<file path="src/rtl/flash_loader.sv">
// -----------------------------------------------------------------------------
// flash_loader
// UART-to-serial-flash programmer. Receives command frames from the JTAG UART
// RX FIFO and drives the flash controller's sector-erase / page-program port.
// One status byte per frame ('K' = ok, '!' = error) goes back on the UART TX.
//
//   'E' A2 A1 A0            : erase sector at {A2,A1,A0}
//   'W' A2 A1 A0 N d0..     : program N data bytes (N = 0 means 256)
//
// Ports
//   clk_i, nreset_i           : clock, asynchronous active-low reset
//   uart_rxmt_i, uart_data_i  : RX FIFO empty flag / data (valid cycle after rd)
//   uart_rd_o                 : RX pop strobe (one cycle)
//   uart_txfl_i               : TX FIFO full
//   uart_data_o, uart_nwr_o   : TX byte / active-low write strobe
//   flash_addr_o              : erase/program start address
//   flash_datain_o            : byte shifted into the page buffer
//   flash_shift_bytes_o, flash_wren_o, flash_write_o, flash_sector_erase_o
//                             : controller strobes (one cycle each)
//   flash_busy_i, flash_illegal_write_i, flash_illegal_erase_i
//                             : controller status
//
// Configuration macro: FLASH_LOADER_CHECKSUM_EN
//   When defined, a 'W' frame that did not time out replies with the modulo-256
//   sum of its data bytes first, followed by the status byte.
// -----------------------------------------------------------------------------
module flash_loader #(
   parameter int unsigned TIMEOUT_CYCLES = 33_000_000
) (
   input  logic        clk_i,
   input  logic        nreset_i,
   input  logic        uart_rxmt_i,
   input  logic [7:0]  uart_data_i,
   output logic        uart_rd_o,
   input  logic        uart_txfl_i,
   output logic [7:0]  uart_data_o,
   output logic        uart_nwr_o,
   output logic [23:0] flash_addr_o,
   output logic [7:0]  flash_datain_o,
   output logic        flash_shift_bytes_o,
   output logic        flash_wren_o,
   output logic        flash_write_o,
   output logic        flash_sector_erase_o,
   input  logic        flash_busy_i,
   input  logic        flash_illegal_write_i,
   input  logic        flash_illegal_erase_i
);

   localparam int unsigned TW = (TIMEOUT_CYCLES > 1) ? $clog2(TIMEOUT_CYCLES) : 1;
   localparam logic [TW-1:0] TMO_LAST = TW'(TIMEOUT_CYCLES - 1);

   localparam logic [7:0] CMD_ERASE = 8'h45;
   localparam logic [7:0] CMD_WRITE = 8'h57;
   localparam logic [7:0] RSP_OK    = 8'h4B;
   localparam logic [7:0] RSP_ERR   = 8'h21;

   typedef enum logic [2:0] {
      S_IDLE, S_REQ, S_RD, S_LATCH, S_ERASE, S_PROG, S_WAIT_BUSY, S_REPLY
   } state_e;

   // Which frame byte the shared fetch substate is currently collecting.
   typedef enum logic [2:0] {
      F_CMD, F_A2, F_A1, F_A0, F_LEN, F_DATA
   } field_e;

`ifdef FLASH_LOADER_CHECKSUM_EN
   function automatic logic [7:0] sum8_add(input logic [7:0] acc, input logic [7:0] b);
      return acc + b;
   endfunction
`endif

   state_e        state_q, state_d;
   field_e        field_q, field_d;
   logic          is_w_q, is_w_d;
   logic          err_q, err_d;
   logic [8:0]    cnt_q, cnt_d;
   logic [TW-1:0] tmo_q, tmo_d;
   logic [1:0]    wb_q, wb_d;
   logic          rd_q, rd_d;
   logic          nwr_q, nwr_d;
   logic [7:0]    txd_q, txd_d;
   logic [23:0]   addr_q, addr_d;
   logic [7:0]    din_q, din_d;
   logic          shift_q, shift_d;
   logic          wren_q, wren_d;
   logic          write_q, write_d;
   logic          erase_q, erase_d;
   logic          more_s;
`ifdef FLASH_LOADER_CHECKSUM_EN
   logic [7:0]    sum_q, sum_d;
   logic          sum_pend_q, sum_pend_d;
`endif

   assign uart_rd_o            = rd_q;
   assign uart_nwr_o           = nwr_q;
   assign uart_data_o          = txd_q;
   assign flash_addr_o         = addr_q;
   assign flash_datain_o       = din_q;
   assign flash_shift_bytes_o  = shift_q;
   assign flash_wren_o         = wren_q;
   assign flash_write_o        = write_q;
   assign flash_sector_erase_o = erase_q;

   // Next-state and registered-output logic for the frame FSM.
   always_comb begin
      state_d  = state_q;
      field_d  = field_q;
      is_w_d   = is_w_q;
      err_d    = err_q;
      cnt_d    = cnt_q;
      tmo_d    = tmo_q;
      wb_d     = wb_q;
      txd_d    = txd_q;
      addr_d   = addr_q;
      din_d    = din_q;
      rd_d     = 1'b0;
      nwr_d    = 1'b1;
      shift_d  = 1'b0;
      wren_d   = 1'b0;
      write_d  = 1'b0;
      erase_d  = 1'b0;
      more_s   = 1'b0;
`ifdef FLASH_LOADER_CHECKSUM_EN
      sum_d      = sum_q;
      sum_pend_d = sum_pend_q;
`endif

      case (state_q)
         S_IDLE: begin
            field_d = F_CMD;
            is_w_d  = 1'b0;
            err_d   = 1'b0;
            tmo_d   = '0;
`ifdef FLASH_LOADER_CHECKSUM_EN
            sum_d      = 8'h00;
            sum_pend_d = 1'b0;
`endif
            // No timeout while waiting for a command byte.
            if (!uart_rxmt_i) begin
               rd_d    = 1'b1;
               state_d = S_RD;
            end else begin
               state_d = S_IDLE;
            end
         end

         S_REQ: begin
            if (!uart_rxmt_i) begin
               rd_d    = 1'b1;
               state_d = S_RD;
            end else if (tmo_q == TMO_LAST) begin
               // Abandon the frame; no flash strobe follows a timeout.
               err_d   = 1'b1;
               state_d = S_REPLY;
`ifdef FLASH_LOADER_CHECKSUM_EN
               sum_pend_d = 1'b0;
`endif
            end else begin
               tmo_d = tmo_q + TW'(1);
            end
         end

         // Pop strobe is visible this cycle; data arrives next cycle.
         S_RD: begin
            state_d = S_LATCH;
         end

         S_LATCH: begin
            tmo_d = '0;
            case (field_q)
               F_CMD: begin
                  if (uart_data_i == CMD_ERASE) begin
                     is_w_d  = 1'b0;
                     field_d = F_A2;
                     more_s  = 1'b1;
                  end else if (uart_data_i == CMD_WRITE) begin
                     is_w_d  = 1'b1;
                     field_d = F_A2;
                     more_s  = 1'b1;
                  end else begin
                     // Unknown command: reply at once, rest of frame untouched.
                     err_d   = 1'b1;
                     state_d = S_REPLY;
                  end
               end
               F_A2: begin
                  addr_d  = {uart_data_i, addr_q[15:0]};
                  field_d = F_A1;
                  more_s  = 1'b1;
               end
               F_A1: begin
                  addr_d  = {addr_q[23:16], uart_data_i, addr_q[7:0]};
                  field_d = F_A0;
                  more_s  = 1'b1;
               end
               F_A0: begin
                  addr_d = {addr_q[23:8], uart_data_i};
                  if (is_w_q) begin
                     field_d = F_LEN;
                     more_s  = 1'b1;
                  end else begin
                     state_d = S_ERASE;
                  end
               end
               F_LEN: begin
                  cnt_d   = (uart_data_i == 8'h00) ? 9'd256 : {1'b0, uart_data_i};
                  field_d = F_DATA;
                  more_s  = 1'b1;
`ifdef FLASH_LOADER_CHECKSUM_EN
                  sum_pend_d = 1'b1;
`endif
               end
               F_DATA: begin
                  // Shift happens next cycle, overlapped with the next fetch.
                  din_d   = uart_data_i;
                  shift_d = 1'b1;
                  wren_d  = 1'b1;
                  cnt_d   = cnt_q - 9'd1;
`ifdef FLASH_LOADER_CHECKSUM_EN
                  sum_d = sum8_add(sum_q, uart_data_i);
`endif
                  if (cnt_q == 9'd1) begin
                     state_d = S_PROG;
                  end else begin
                     more_s = 1'b1;
                  end
               end
               default: begin
                  err_d   = 1'b1;
                  state_d = S_REPLY;
               end
            endcase
            // Chain straight into the next pop when a byte is already waiting.
            if (more_s) begin
               if (!uart_rxmt_i) begin
                  rd_d    = 1'b1;
                  state_d = S_RD;
               end else begin
                  state_d = S_REQ;
               end
            end else begin
               rd_d = 1'b0;
            end
         end

         S_ERASE: begin
            erase_d = 1'b1;
            wren_d  = 1'b1;
            wb_d    = 2'd0;
            state_d = S_WAIT_BUSY;
         end

         S_PROG: begin
            write_d = 1'b1;
            wren_d  = 1'b1;
            wb_d    = 2'd0;
            state_d = S_WAIT_BUSY;
         end

         S_WAIT_BUSY: begin
            if (flash_illegal_write_i || flash_illegal_erase_i) begin
               err_d = 1'b1;
            end else begin
               err_d = err_q;
            end
            // Busy is not yet valid during the first two cycles after the strobe.
            if (wb_q != 2'd2) begin
               wb_d = wb_q + 2'd1;
            end else if (!flash_busy_i) begin
               state_d = S_REPLY;
            end else begin
               state_d = S_WAIT_BUSY;
            end
         end

         S_REPLY: begin
            // Requiring nwr_q high keeps back-to-back bytes as separate strobes.
            if (!uart_txfl_i && nwr_q) begin
               nwr_d = 1'b0;
`ifdef FLASH_LOADER_CHECKSUM_EN
               if (sum_pend_q) begin
                  txd_d      = sum_q;
                  sum_pend_d = 1'b0;
               end else begin
                  txd_d   = err_q ? RSP_ERR : RSP_OK;
                  state_d = S_IDLE;
               end
`else
               txd_d   = err_q ? RSP_ERR : RSP_OK;
               state_d = S_IDLE;
`endif
            end else begin
               nwr_d = 1'b1;
            end
         end

         default: begin
            state_d = S_IDLE;
         end
      endcase
   end

   // State and output registers.
   always_ff @(posedge clk_i or negedge nreset_i) begin
      if (!nreset_i) begin
         state_q <= S_IDLE;
         field_q <= F_CMD;
         is_w_q  <= 1'b0;
         err_q   <= 1'b0;
         cnt_q   <= 9'd0;
         tmo_q   <= '0;
         wb_q    <= 2'd0;
         rd_q    <= 1'b0;
         nwr_q   <= 1'b1;
         txd_q   <= 8'h00;
         addr_q  <= 24'h000000;
         din_q   <= 8'h00;
         shift_q <= 1'b0;
         wren_q  <= 1'b0;
         write_q <= 1'b0;
         erase_q <= 1'b0;
`ifdef FLASH_LOADER_CHECKSUM_EN
         sum_q      <= 8'h00;
         sum_pend_q <= 1'b0;
`endif
      end else begin
         state_q <= state_d;
         field_q <= field_d;
         is_w_q  <= is_w_d;
         err_q   <= err_d;
         cnt_q   <= cnt_d;
         tmo_q   <= tmo_d;
         wb_q    <= wb_d;
         rd_q    <= rd_d;
         nwr_q   <= nwr_d;
         txd_q   <= txd_d;
         addr_q  <= addr_d;
         din_q   <= din_d;
         shift_q <= shift_d;
         wren_q  <= wren_d;
         write_q <= write_d;
         erase_q <= erase_d;
`ifdef FLASH_LOADER_CHECKSUM_EN
         sum_q      <= sum_d;
         sum_pend_q <= sum_pend_d;
`endif
      end
   end

endmodule

</file>
<file path="config.mk">
export PLATFORM = asap7
export DESIGN_NAME = flash_loader
export DESIGN_NICKNAME = d
export VERILOG_FILES = /design/src/rtl/flash_loader.sv
export SDC_FILE = /design/constraint.sdc
export NUM_CORES = 1
export LEC_CHECK = 0
export ABC_CLOCK_PERIOD_IN_PS = 669
export BUFFER_PORTS_ARGS = -buffer_cell BUFx2_ASAP7_75t_R
export CORE_ASPECT_RATIO = 0.9
export CORE_MARGIN = 1.2
export CORE_UTILIZATION = 30
export CORNER = TC
export CTS_BUF_LIST = BUFx8_ASAP7_75t_R
export CTS_CLUSTER_DIAMETER = 40
export CTS_CLUSTER_SIZE = 28
export DETAILED_ROUTE_END_ITERATION = 8
export PLACE_DENSITY = 0.56
export SYNTH_ARGS = -nofsm -noshare
export SYNTH_HDL_FRONTEND = slang
export SYNTH_SLANG_ARGS = --single-unit
</file>
<file path="constraint.sdc">
# times in ps, capacitances in fF
create_clock -name clk_i -period 669 [get_ports clk_i]
set_input_delay 0 -clock clk_i [delete_from_list [all_inputs] [get_ports clk_i]]
set_output_delay 0 -clock clk_i [all_outputs]
set_load 0.5 [all_outputs]
</file>
==> results of run 1 <==
final cells by class:
type / count / area [µm²]
Clock buffer: 9 / 1.57
Clock inverter: 7 / 1.25
Fill cell: 1116 / 146
Inverter: 79 / 3.46
Multi-Input combinational cell: 314 / 31.6
Sequential cell: 85 / 32.2
Tap cell: 106 / 3.09
Tie cell: 88 / 3.85
Timing Repair Buffer: 82 / 5.99
what timing repair did:
| item | CTS | global route |
|---|---|---|
| hold buffers | 24 | 0 |
| resized for setup | 0 | 0 |
| endpoints found under the hold margin | 69 | 0 |
worst paths after layout:
path                                 from                to  depth (start not counted)
setup / recovery                 tmo_q[0]         tmo_q[23]                          6
hold / removal             uart_data_i[2]  flash_addr_o[18]                          4
setup reg to reg                 tmo_q[0]         tmo_q[23]                          6
hold reg to reg            uart_data_o[0]    uart_data_o[0]                          1
max in group asynchronous        nreset_i   flash_addr_o[2]                          4
min in group asynchronous        nreset_i     flash_write_o                          4
state kept, by name, indices dropped and copies added, names as in the netlist:
register,flops
uart_rd_o,1
flash_datain_o,8
flash_wren_o,1
uart_data_o,3
flash_write_o,1
wb_q,2
flash_addr_o,24
err_q,1
field_q,3
tmo_q,25
is_w_q,1
uart_nwr_o,1
cnt_q,9
flash_sector_erase_o,1
state_q,3
flash_shift_bytes_o,1
power by group:
group	total (µW)	internal (µW)	switching (µW)
Clock	119	53.9	65.6
Sequential	242	184	57.4
Combinational	260	129	131
logic make-up (layout without fill, tap and decap cells):
group	count (synthesis)	after routing
buf+inv	115	177
other cells	2	88
compound gates	151	151
flops	85	85
xor+xnor	2	2
simple gates	161	161
placed cells by master (no fill, tap or decap), drive strengths merged, types with 9 or more instances in the layout:
master / n
OAI21: 18
BUF: 91
AND4: 12
OR3: 17
NAND2: 20
TIEHI: 85
AOI21: 12
AND3: 26
DFFASRHQN: 85
OA21: 25
AND2: 16
INV: 84
AO32: 9
OR4: 18
AO21: 62
NOR2: 36
AOI22: 10
per-stage QoR:
stage	util (%)	power, µW	hold slack [ps]	cells	cell area, µm²
5_1_grt	36.2	647	2.18	770	83.1
3_5_place_dp	34.2	501	23.5	730	78.5
4_1_cts	36.2	625	0.189	770	83.1
3_3_place_gp	34.2	499	22.7	730	78.5
2_1_floorplan	-	447	-26.7	602	74.0
6_report	36.2	621	1.55	770	83.1
worst max-delay path, stage by stage (launching register included):
cell and delay [ps]:
DFFASRHQNx1 87, OR4x1 75, OR4x1 56, OR4x1 41
NAND2x1 85, OA211x2 60, NOR2x1 14
metal layers:
layer	vias to the layer above	GRT usage [%]	routed length, µm
M4	59	1.49	89
M7	-	0	0
M2	2955	13.3	602
M6	0	0	0
M5	0	1.53	49
M1	1953	-	-
M3	262	12.8	804
==> out/qor.yml, run 1 <==
status: "finished clean"
pin_count: 61
cts.sinks: 85
fin_tns_setup_ps: 0
period_needed_ps: 430
path_clk_slew_ps: 20
wl_per_cell_um: 2.01
power.density_mw_per_mm2: 7480
grt_pass1_wl_mm: 2.46
finalClockSkew_ps: 4.00
place_congestion: 0.531
cp.required_ps: 722
grt_overflow: 0
p_leak_uw: 0.0564
yosysSeqAreaShare_pct: 45.9
die_w_um: 18.5
hold_viol: 0
synth_cells: 516
rrSetupSlack_ps: 239
setup_viol: 0
grt_pass1_vias: 4875
n_antenna_cell: 0
area_delta_synth_final_pct: 18.2
relSlewSlack_pct: 36.4
path_max_fanout: 21
drv_cap: 0
rows: 53
worstPathArrival_ps: 483
viasPerCell: 6.79
core-area_um2: 230
drt_iter0_drc: 166
synth_comb_area_leader: "compound AO/OA/AOI/OAI gates"
fin_ws_ps: 239
cts_made_buffers: 9
start_kind: "register"
maxSlewViolCount: 0
synth.top_cells.by_count: "85 x DFFASRHQNx1, 79 x INVx1, 62 x AO21x1"
ys_ff_latch: 85
tightestPinTransition_ps: 203
grt_max_degree: 60
htree_levels: 3
rsz0062_at_grt: "no"
synth_area_leaders: "DFFASRHQNx1 46%, AO21x1 7.7%, INVx1 4.9%"
cts_tree: "built"
start_util_pct: 30.6
postCtsSetupRepairBufs: 0
fmax_mhz: 2330
clock_latency_ps: 57
ir_drop_v: 0.00158
firstDrtPassIters: 4
path_class: "reg2reg"
synthAdderAreaFrac_pct: 0
endpoint_kind: "register"
drc_errors: 0
post-place-ws_ps: 243
postRouteAntennaNets: 0
dr_total_vias: 5229
synth_cell_type_count: 37
synth_most_common_cell: "DFFASRHQNx1"
synthSimpleGateAreaFrac_pct: 21.4
port_buffers: 57
ys.warnings.count: 1
nets: 674
die_h_um: 16.9
grt_use_total_pct: 6.03
synth-xor-area-share_pct: 0.457
ys.flop_type: "DFFASRHQNx1"
finalWirelength_mm: 1.55
min_period_over_period_pct: 64.3
synth_top_cell_by_area: "DFFASRHQNx1"
synth-compound-area-share_pct: 23.2
min_path_type: "in2reg"
synth_top_area_share_pct: 45.9
die-area_um2: 314
drive_gt1_share_pct: 24.4
synthesis.area_um2: 70.3
hpwl_mm: 1.06
clockBufferDepth: 2
cts-root-buf: "BUFx8"
synthArstFlopShare_pct: 100
syn_avg_cell_area_um2: 0.136
Note: power is estimated with default switching activity, not from simulation.
==> run 2: changes to the inputs <==
--- a/config.mk
+++ b/config.mk
@@ -5,7 +5,7 @@
 export SDC_FILE = /design/constraint.sdc
 export NUM_CORES = 1
 export LEC_CHECK = 0
-export ABC_CLOCK_PERIOD_IN_PS = 669
+export ABC_CLOCK_PERIOD_IN_PS = 420
 export BUFFER_PORTS_ARGS = -buffer_cell BUFx2_ASAP7_75t_R
 export CORE_ASPECT_RATIO = 0.9
 export CORE_MARGIN = 1.2
==> constraint.sdc (replaced) <==
# times in ps, capacitances in fF
create_clock -name clk_i -period 420 [get_ports clk_i]
set_input_delay 0 -clock clk_i [delete_from_list [all_inputs] [get_ports clk_i]]
set_output_delay 0 -clock clk_i [all_outputs]
set_load 0.5 [all_outputs]
==> run 2 against run 1 <==
- global-route usage about the same
- maximum frequency up 7.6%
- worst setup slack worse by 220 ps
- via count up 2.2%
==> out/qor.yml, run 2 (synthesis results as in run 1) <==
status: "finished clean"  # unchanged
drt_iter0_drc: 176  # was 166
dr_total_vias: 5346  # was 5229
relSlewSlack_pct: 53.1  # was 36.4%
grt_overflow: 0  # unchanged
post-place-ws_ps: 22.9  # was 243 ps
area_delta_synth_final_pct: 20.5  # was 18.2%
clock_latency_ps: 58  # was 57 ps
top_register: "tmo_q"  # unchanged
core-area_um2: 230  # unchanged
clockPowerShare_pct: 19.0  # was 19.2%
clockBufferDepth: 2  # unchanged
postCtsSetupRepairBufs: 0  # unchanged
rrSetupSlack_ps: 21  # was 239 ps
final_cell_mix: "85 x DFFASRHQNx1, 85 x TIEHIx1, 85 x BUFx2"  # was 85 x DFFASRHQNx1, 85 x TIEHIx1, 81 x BUFx2
ir_drop_v: 0.00241  # was 0.00158 V
m2_length_um: 597  # was 602 µm
stdcell_count: 786  # was 770
period_needed_ps: 399  # was 430 ps
grt_max_degree: 57  # was 60
postRouteAntennaNets: 0  # unchanged
crit_chain: "OR4x1 -> OR4x1 -> OR4x1 -> AO21x1 -> NAND2x1 -> AO221x1"  # was OR4x1 -> OR4x1 -> OR4x1 -> NAND2x1 -> OA211x2 -> NOR2x1
finalWirelength_mm: 1.55  # about the same
power.density_mw_per_mm2: 11900  # was 7480 mW/mm²
p_seq_share_pct: 35.3  # was 38.9%
cp-startpoint: "tmo_q[2]"  # was tmo_q[0]
n_antenna_cell: 0  # unchanged
fin_ws_ps: 20.6  # was 239 ps
die-area_um2: 314  # unchanged
multiInputGateArea_um2: 31.6  # unchanged
setup_viol: 0  # unchanged
start_util_pct: 30.6  # unchanged
rsz0062_at_grt: "no"  # unchanged
nets: 690  # was 674
rows: 53  # unchanged
hold_viol: 0  # unchanged
start_kind: "register"  # unchanged
largest_register_ffs: 25  # unchanged
cts-root-buf: "BUFx8"  # unchanged
switching_share_pct: 40.8  # was 40.9%
grt_pass1_wl_mm: 2.46  # about the same
drive_gt1_share_pct: 26.2  # was 24.4%
combinationalPowerShare_pct: 45.7  # was 41.9%
cp_slowest_cell: "DFFASRHQNx1"  # unchanged
place_congestion: 0.548  # was 0.531
path_class: "reg2reg"  # unchanged
endpoint_kind: "register"  # unchanged
wl_per_cell_um: 1.97  # was 2.01 µm
htree_levels: 3  # unchanged
cpMostUsedCell: "OR4x1"  # unchanged
fin_tns_setup_ps: 0  # unchanged
p_int_uw: 595  # was 367 µW
viasPerCell: 6.80  # was 6.79
r2r-start: "tmo_q[2]"  # was tmo_q[0]
cp.required_ps: 459  # was 722 ps
p_leak_uw: 0.0586  # was 0.0564 µW
cts.sinks: 85  # unchanged
routed-wl-m3_um: 784  # was 804 µm
die_w_um: 18.5  # unchanged
grt_use_total_pct: 6.03  # about the same
path_clk_slew_ps: 21  # was 20 ps
grt_pass1_vias: 4895  # was 4875
pin_count: 61  # unchanged
regToRegEndpoint: "tmo_q[5]"  # was tmo_q[23]
cp_slowest_stage_delay_ps: 75  # was 87 ps
maxSlewViolCount: 0  # unchanged
port_buffers: 57  # unchanged
crit_path_end: "tmo_q[5]"  # was tmo_q[23]
path_max_fanout: 14  # was 21
cts_tree: "built"  # unchanged
fillCellCount: 1107  # was 1116
tightestPinTransition_ps: 150  # was 203 ps
place_inst: 742  # was 730
firstDrtPassIters: 4  # unchanged
seq_area_um2: 32.2  # unchanged
die_h_um: 16.9  # unchanged
drv_cap: 0  # unchanged
reg2reg_depth: 6  # unchanged
drc_errors: 0  # unchanged
top_layer: "M5"  # unchanged
dr_wl_m4_um: 118  # was 89 µm
min_period_over_period_pct: 95.1  # was 64.3%
worstPathArrival_ps: 438  # was 483 ps
finalClockSkew_ps: 5.33  # was 4.00 ps
hpwl_mm: 1.07  # was 1.06 mm
cts_made_buffers: 9  # unchanged
p_sw_uw: 410  # was 254 µW
min_path_type: "in2reg"  # unchanged
fmax_mhz: 2500  # was 2330 MHz
run 2: changes by cell type in the layout (fill, tap and decap cells not counted):
cell / previous run / this run
BUFx6f: 0 / 1
INVx5: 2 / 1
INVx4: 0 / 1
INVx6: 3 / 2
CKINVDCx5p33: 0 / 1
BUFx3: 1 / 12
BUFx2: 81 / 85
run 2: what timing repair did:
| item | in CTS | in global routing |
|---|---|---|
| hold buffers | 27 | 1 |
| resized for setup | 0 | 0 |
| endpoints found under the hold margin | 72 | 1 |
| setup endpoints to repair | 0 | 0 |
run 2: per-layer routing:
metal | vias up | GRT usage, %
M1 | 1985 | -
M2 | 3000 | 14.1
M3 | 298 | 12.3
M4 | 63 | 1.43
M5 | 0 | 1.49
M6 | 0 | 0
M7 | - | 0
run 2: area by class of cell:
| cell class | instances | area share [%] |
|---|---|---|
| flip-flops and latches | 85 | 38.1 |
| multi-input cells | 314 | 37.4 |
| repair buffers | 98 | 8.73 |
| tie cells | 88 | 4.55 |
| inverters | 79 | 4.08 |
| well taps | 106 | 3.65 |
| clock buffers | 9 | 1.86 |
| clock inverters | 7 | 1.71 |
run 2: worst min path at each step:
stage | start | endpoint | slack, ps | depth (start not counted)
2_1_floorplan | nreset_i | uart_nwr_o | -27 | 0
3_3_place_gp | uart_rxmt_i | uart_rd_o | 26 | 2
3_5_place_dp | uart_rxmt_i | uart_rd_o | 26 | 2
4_1_cts | uart_data_i[5] | flash_addr_o[21] | 0.4 | 4
5_1_grt | uart_data_i[1] | flash_addr_o[17] | 2 | 4
6_report | uart_data_i[1] | flash_addr_o[17] | 3 | 4
run 2: stage by stage:
step | area (µm²) | total power, µW | util [%] | hold slack, ps
6_report | 84.7 | 1000 | 36.9 | 3.09
4_1_cts | 84.6 | 1010 | 36.9 | 0.372
5_1_grt | 84.7 | 1050 | 36.9 | 2.13
3_5_place_dp | 79.6 | 813 | 34.7 | 26.3
3_3_place_gp | 79.6 | 809 | 34.7 | 26.0
2_1_floorplan | 74.0 | 712 | - | -26.7
run 2: worst max-delay path, delay by kind of cell (launching register included):
family	cells	cell delay (ps)
AND/OR/NAND/NOR	4	226
flip-flops	1	75
AO/OA/AOI/OAI	2	77
run 2: power groups by stage:
stage | Clock (µW) | Combinational (µW) | Sequential, µW
detailed placement | 0 | 453 | 360
global placement | 0 | 450 | 359
floorplan | 0 | 366 | 346
CTS | 193 | 460 | 355
finish | 191 | 459 | 355
global route | 201 | 486 | 360
